--- config.mk ---
export PLATFORM = ihp-sg13g2
export DESIGN_NAME = key_filter_multi_flat
export DESIGN_NICKNAME = d
export VERILOG_FILES = /design/src/rtl/key_filter_multi_if.sv /design/src/rtl/key_filter_multi.sv /design/src/flat_wrapper.sv
export SDC_FILE = /design/constraint.sdc
export NUM_CORES = 1
export LEC_CHECK = 0
export ABC_AREA = 1
export BUFFER_PORTS_ARGS = -buffer_cell sg13g2_buf_4
export CAP_MARGIN = 10
export CORE_ASPECT_RATIO = 1.1
export CORE_MARGIN = 25
export CORE_UTILIZATION = 35
export DETAILED_ROUTE_END_ITERATION = 16
export GPL_TIMING_DRIVEN = 0
export SLEW_MARGIN = 20
export SYNTH_ARGS = -nofsm -noshare
export SYNTH_HDL_FRONTEND = slang
export SYNTH_SLANG_ARGS = --single-unit
--- constraint.sdc ---
create_clock -name sys_clk -period 1.8 [get_ports sys_clk]
set_clock_uncertainty 0.1 [all_clocks]
set_input_delay 0.36 -clock sys_clk [delete_from_list [all_inputs] [get_ports sys_clk]]
set_output_delay 0.36 -clock sys_clk [all_outputs]
set_load 0.05 [all_outputs]
--- src/rtl/key_filter_multi_if.sv ---
// Key filter bus: raw pins in, debounced level and event pulses out.
// slave is the filter side, master is the board/consumer side.
interface key_filter_multi_if #(
   parameter int unsigned KEY_NUM = 4
) ();

   logic [KEY_NUM-1:0] key_in;
   logic [KEY_NUM-1:0] key_state;
   logic [KEY_NUM-1:0] key_press;
   logic [KEY_NUM-1:0] key_release;
   logic [KEY_NUM-1:0] key_long;

   modport master (
      output key_in,
      input  key_state,
      input  key_press,
      input  key_release,
      input  key_long
   );

   modport slave (
      input  key_in,
      output key_state,
      output key_press,
      output key_release,
      output key_long
   );

endinterface

--- src/rtl/key_filter_multi.sv ---
// Multi-channel key debouncer: per channel a 2-flop synchroniser, a both-edge
// debounce counter, and a hold counter that yields one long-press pulse per press.
module key_filter_multi #(
   parameter int unsigned KEY_NUM    = 4,
   parameter int unsigned CNT_W      = 20,
   parameter int unsigned CNT_MAX    = 999_999,
   parameter int unsigned LONG_W     = 26,
   parameter int unsigned LONG_MAX   = 49_999_999,
   parameter bit          ACTIVE_LOW = 1'b1
) (
   input  logic                    sys_clk,
   input  logic                    sys_rst_n,
   key_filter_multi_if.slave       key_bus
);

   localparam logic [CNT_W-1:0]  CntMax    = CNT_W'(CNT_MAX);
   localparam logic [LONG_W-1:0] LongMax   = LONG_W'(LONG_MAX);
   localparam logic [LONG_W-1:0] LongMaxM1 = LONG_W'(LONG_MAX - 1);

   logic [KEY_NUM-1:0] state_v;
   logic [KEY_NUM-1:0] press_v;
   logic [KEY_NUM-1:0] release_v;
   logic [KEY_NUM-1:0] long_v;

   for (genvar i = 0; i < KEY_NUM; i++) begin : g_chan
      logic              sync1_q, sync2_q;
      logic              act;
      logic              state_q, state_d;
      logic              press_q, press_d;
      logic              rel_q, rel_d;
      logic              long_q, long_d;
      logic [CNT_W-1:0]  cnt_q, cnt_d;
      logic [LONG_W-1:0] hcnt_q, hcnt_d;

      // Normalise so that act = 1 means pressed regardless of pin polarity
      assign act = sync2_q ^ ACTIVE_LOW;

      // Debounce and hold-counter next state; pulses default low every cycle
      always_comb begin
         state_d = state_q;
         cnt_d   = cnt_q;
         hcnt_d  = hcnt_q;
         press_d = 1'b0;
         rel_d   = 1'b0;
         long_d  = 1'b0;

         if (act == state_q) begin
            cnt_d = '0;
         end else if (cnt_q == CntMax) begin
            state_d = act;
            cnt_d   = '0;
            press_d = act;
            rel_d   = ~act;
         end else begin
            cnt_d = cnt_q + 1'b1;
         end

         // A release commit on the threshold edge wins over the long pulse
         if (!state_q || rel_d) begin
            hcnt_d = '0;
         end else if (hcnt_q < LongMax) begin
            hcnt_d = hcnt_q + 1'b1;
            long_d = (hcnt_q == LongMaxM1);
         end
      end

      // Channel state; synchronisers reset to the idle pin level
      always_ff @(posedge sys_clk or negedge sys_rst_n) begin
         if (!sys_rst_n) begin
            sync1_q <= ACTIVE_LOW;
            sync2_q <= ACTIVE_LOW;
            state_q <= 1'b0;
            press_q <= 1'b0;
            rel_q   <= 1'b0;
            long_q  <= 1'b0;
            cnt_q   <= '0;
            hcnt_q  <= '0;
         end else begin
            sync1_q <= key_bus.key_in[i];
            sync2_q <= sync1_q;
            state_q <= state_d;
            press_q <= press_d;
            rel_q   <= rel_d;
            long_q  <= long_d;
            cnt_q   <= cnt_d;
            hcnt_q  <= hcnt_d;
         end
      end

      assign state_v[i]   = state_q;
      assign press_v[i]   = press_q;
      assign release_v[i] = rel_q;
      assign long_v[i]    = long_q;
   end

   assign key_bus.key_state   = state_v;
   assign key_bus.key_press   = press_v;
   assign key_bus.key_release = release_v;
   assign key_bus.key_long    = long_v;

endmodule

--- src/flat_wrapper.sv ---
// flat-port wrapper written by rule: the top's interface ports become plain ports
module key_filter_multi_flat 
#(
   parameter int unsigned KEY_NUM    = 4,
   parameter int unsigned CNT_W      = 20,
   parameter int unsigned CNT_MAX    = 999_999,
   parameter int unsigned LONG_W     = 26,
   parameter int unsigned LONG_MAX   = 49_999_999,
   parameter bit          ACTIVE_LOW = 1'b1
)
  (sys_clk, sys_rst_n, key_bus_key_in, key_bus_key_state, key_bus_key_press, key_bus_key_release, key_bus_key_long);
  key_filter_multi_if #(.KEY_NUM(KEY_NUM)) key_bus_i ();
  input  logic sys_clk;
  input  logic sys_rst_n;
  input wire logic [$bits(key_bus_i.key_in)-1:0] key_bus_key_in;
  output wire logic [$bits(key_bus_i.key_state)-1:0] key_bus_key_state;
  output wire logic [$bits(key_bus_i.key_press)-1:0] key_bus_key_press;
  output wire logic [$bits(key_bus_i.key_release)-1:0] key_bus_key_release;
  output wire logic [$bits(key_bus_i.key_long)-1:0] key_bus_key_long;
  assign key_bus_i.key_in = key_bus_key_in;
  assign key_bus_key_state = key_bus_i.key_state;
  assign key_bus_key_press = key_bus_i.key_press;
  assign key_bus_key_release = key_bus_i.key_release;
  assign key_bus_key_long = key_bus_i.key_long;
  key_filter_multi #(.KEY_NUM(KEY_NUM), .CNT_W(CNT_W), .CNT_MAX(CNT_MAX), .LONG_W(LONG_W), .LONG_MAX(LONG_MAX), .ACTIVE_LOW(ACTIVE_LOW)) u_core (.sys_clk(sys_clk), .sys_rst_n(sys_rst_n), .key_bus(key_bus_i));
endmodule
==> reports/qor.csv <==
stage,metric,value,unit
outcome,status,"finished, violations left",
outcome,violations,setup timing,
synthesis,yosys_register_bits,208,
worst_setup_path,cp.arrival,1920,ps
layout,seq_area,0.0102,sq mm
worst_setup_path,end_kind,flip-flop,
timing,min_period,1850,ps
synthesis,synth.distinct_cells,30,
floorplanning,io_pins,22,
worst_hold_path,hold_path_end,u_core.g_chan[0].sync1_q,
worst_hold_path,worstHoldPathType,primary input to flip-flop,
power,leakagePower,1910,nW
synthesis,yosysTopAreaCell,dfrbpq_1,
power,p_per_area,444,mW/mm^2
cts,cts_sinks,208,
worst_hold_path,holdPathStages,2,
synthesis,yosysWarnings,1,
layout,drive_gt1_share,18.4,%
cts,clk_pin_slew,30,ps
global_routing,globalRouteOverflowTotal,0,
worst_setup_path,path_cells,nand2_2 -> nor3_2 -> and2_2 -> buf_1 -> buf_1 -> buf_1 -> buf_1 -> buf_1 -> buf_1 -> buf_1 -> buf_1 -> buf_1 -> buf_1 -> buf_1 -> buf_1 -> buf_1 -> nor2_1 -> nor3_1,
synthesis,synthTopCellsByArea,"dfrbpq_1, nor2_1, nor3_1",
synthesis,netlist_area,0.0183,sq mm
run,maxCapViolCount,0,
layout,num_antenna_cells,0,
timing,clock.fmax,541,MHz
placed_design,io_buffer_count,21,
synthesis,synthCells,1206,
worst_setup_path,r2r-start,u_core.g_chan[1].cnt_q[1],
detailed_routing,wl_metal4,1040,um
power,switching_power,1.44,mW
worst_setup_path,rrSetupSlack,-50,ps
floorplanning,rows,63,
global_routing,grt_pass1_wl,52000,um
layout,mostFrequentLayoutCell,buf_1,
detailed_routing,drc,0,
placed_design,dp.final_hpwl,20500,um
timing,finalHoldViolations,0,
power,ir_drop,0.00858,V
layout,area.growth.synth_to_final,25.5,%
worst_setup_path,critPathBufInv,13,
placed_design,gp_congestion,0.465,
cts,clock-root-buffer,buf_8,
detailed_routing,wirelength,32600,um
worst_setup_path,crit_path_top_delay_cell,dfrbpq_2,
worst_hold_path,min_from,key_bus_key_in[0],
global_routing,antenna_found_initial,0,
floorplanning,core-area,0.0518,sq mm
cts,cts_hold_buf,0,
floorplanning,initial_core_util,35.3,%
timing,worst_pin_slew,296,ps
cts,cts-buffers-inserted,31,
power,swShare,14.1,%
timing,fin_ws,-48.2,ps
synthesis,avgSynthCellArea,15.2,sq um
synthesis,syn-num-nets,1212,
layout,multi_input_area,0.00722,sq mm
floorplanning,die_area,0.0777,sq mm
worst_setup_path,r2r-end,u_core.g_chan[1].cnt_q[5],
synthesis,ys.flop_type,dfrbpq_1,
global_routing,grt_pass1_vias,8796,
layout,nNetsFinal,1536,
timing,relSlewSlack,88.2,%
cts,ctsHtreeMaxLevel,2,
detailed_routing,drt-pass1-iter-count,5,
worst_setup_path,cp.required,1870,ps
layout,fillers,3112,
timing,fin_crit_sh,103,%
placed_design,dp.cells,1282,
detailed_routing,antenna_left,0,
worst_setup_path,crit_top_cell,buf_1,
layout,layout_common_cells,"buf_1, dfrbpq_1, nor2_1",
worst_setup_path,cp_max_fo,4,
power,p_seq_share,61.7,%
detailed_routing,detail_route.vias_per_cell,5.77,
power,combPwrFrac,1.3,%
layout,final_cell_count_no_fill,1530,
power,clockPowerShare,37.0,%
floorplanning,die_w,268,um
synthesis,yosysTopAreaCellShare,55.7,%
timing,rsz0062_at_grt,yes,
detailed_routing,initialDrtViolationCount,376,
placed_design,detailedPlace.worstSlack,-760,ps
worst_setup_path,crit_type,flip-flop to flip-flop,
timing,slew_violations,0,
detailed_routing,vias,8828,
worst_setup_path,crit_path_start_kind,flip-flop,
detailed_routing,wl_metal2,19300,um
timing,setup_viol,3,
global_routing,track_usage,5.23,%
synthesis,synth-seq-area-share,55.7,%
floorplanning,dieHeight,290,um
worst_setup_path,cp_top_family,buffers and inverters,
cts,clock_latency,310,ps
timing,drv_fanout,0,
detailed_routing,wl_per_cell,21.3,um
cts,cts_tree,done,
power,p_int,8.77,mW
worst_setup_path,r2r_cells,18,
detailed_routing,wl_metal3,12200,um
cts,clockBufferDepth,3,
worst_setup_path,cp_slowest_stage_delay,190,ps
global_routing,grt_max_degree,9,
floorplanning,tapCellCount,0,
[cell type report]
cell class | count | area share, %
buffer | 35 | 1.60
clock buffer | 33 | 6.04
inverter | 191 | 4.84
multi-input combinational | 769 | 31.4
sequential | 208 | 44.6
timing repair buffer | 294 | 11.6
[cells in the mapped netlist (3+ instances only)]
cell type and count:
inv_1 187, nor4_1 20, dfrbpq_1 208, a21oi_1 49
nand2_2 5, nand4_1 24, buf_1 29, nand2b_1 19
buf_8 3, nand3_1 49, o21ai_1 21, a221oi_1 5
nor2_1 210, buf_4 4, nand2_1 131, xnor2_1 3
nor3_2 19, and2_1 11, nor3_1 152, and3_1 4
nor2b_1 31, nor2b_2 8
[per-stage QoR]
step	total power [mW]	TNS (ps)	hold WS [ps]	util, %	area (sq um)
floorplan	6.38	0	83.6	-	18300
global placement	6.46	-51010	84.6	35.9	18600
detailed placement	6.47	-22600	84.5	36.7	19000
CTS	10.2	-143	56.9	42.4	21900
global route	10.4	-2600	48.9	44.4	23000
finish	10.2	-99.2	76.2	44.4	23000
[worst reg2reg max path, stage delays in order (launching register included)]
cell and delay (ps):
dfrbpq_2 190, nand2_2 60, nor3_2 130, and2_2 150, buf_1 80, buf_1 70
buf_1 80, buf_1 80, buf_1 70, buf_1 80, buf_1 80, buf_1 70
buf_1 70, buf_1 70, buf_1 70, buf_1 80, buf_1 70, nor2_1 40
nor3_1 90
[cell families after synthesis]
| kind of cell | after synthesis | share of synthesized area, % |
|---|---|---|
| buffers and inverters | 229 | 7.71 |
| AND/OR/NAND/NOR | 689 | 32.4 |
| flip-flops | 208 | 55.7 |
| AO/OA/AOI/OAI | 77 | 4.00 |
| XOR/XNOR | 3 | 0.238 |
[power by group through the flow]
stage	combinational, mW	clock (mW)	sequential [mW]
2_1_floorplan	0.0333	0	6.34
3_3_place_gp	0.107	0	6.35
3_5_place_dp	0.133	0	6.34
4_1_cts	0.137	3.82	6.29
5_1_grt	0.156	3.99	6.29
6_report	0.138	3.78	6.30
[registers in the layout, summed over array words and instances (netlist names)]
name / flops
u_core.g_chan.sync1_q: 4
u_core.g_chan.long_q: 4
u_core.g_chan.rel_q: 4
u_core.g_chan.cnt_q: 80
u_core.g_chan.press_q: 4
u_core.g_chan.sync2_q: 4
u_core.g_chan.hcnt_q: 104
u_core.g_chan.state_q: 4
[per-layer routing]
metal	GRT usage (%)	share of wire, %
Metal2	14.0	59
Metal3	7.57	38
Metal4	0	3.2
Metal5	0	0
[repair_timing]
action	4_1_cts	5_1_grt
pin swaps	54	93
resized for setup	80	141
endpoints found under the setup margin	101	131
setup buffers	159	93
[worst max path at each step]
stage / from / end / slack, ps / depth (start not counted)
detailed placement: u_core.g_chan[0].cnt_q[0] / u_core.g_chan[0].hcnt_q[19] / -760 / 22
global placement: sys_rst_n / u_core.g_chan[2].cnt_q[0] / -300 / 1
CTS: u_core.g_chan[2].cnt_q[1] / u_core.g_chan[2].cnt_q[19] / -40 / 11
floorplan: u_core.g_chan[0].cnt_q[0] / u_core.g_chan[0].hcnt_q[21] / 130 / 19
finish: u_core.g_chan[1].cnt_q[1] / u_core.g_chan[1].cnt_q[5] / -50 / 18
global route: u_core.g_chan[1].cnt_q[1] / u_core.g_chan[1].cnt_q[5] / -170 / 18
(Power assumes the default switching activity.)
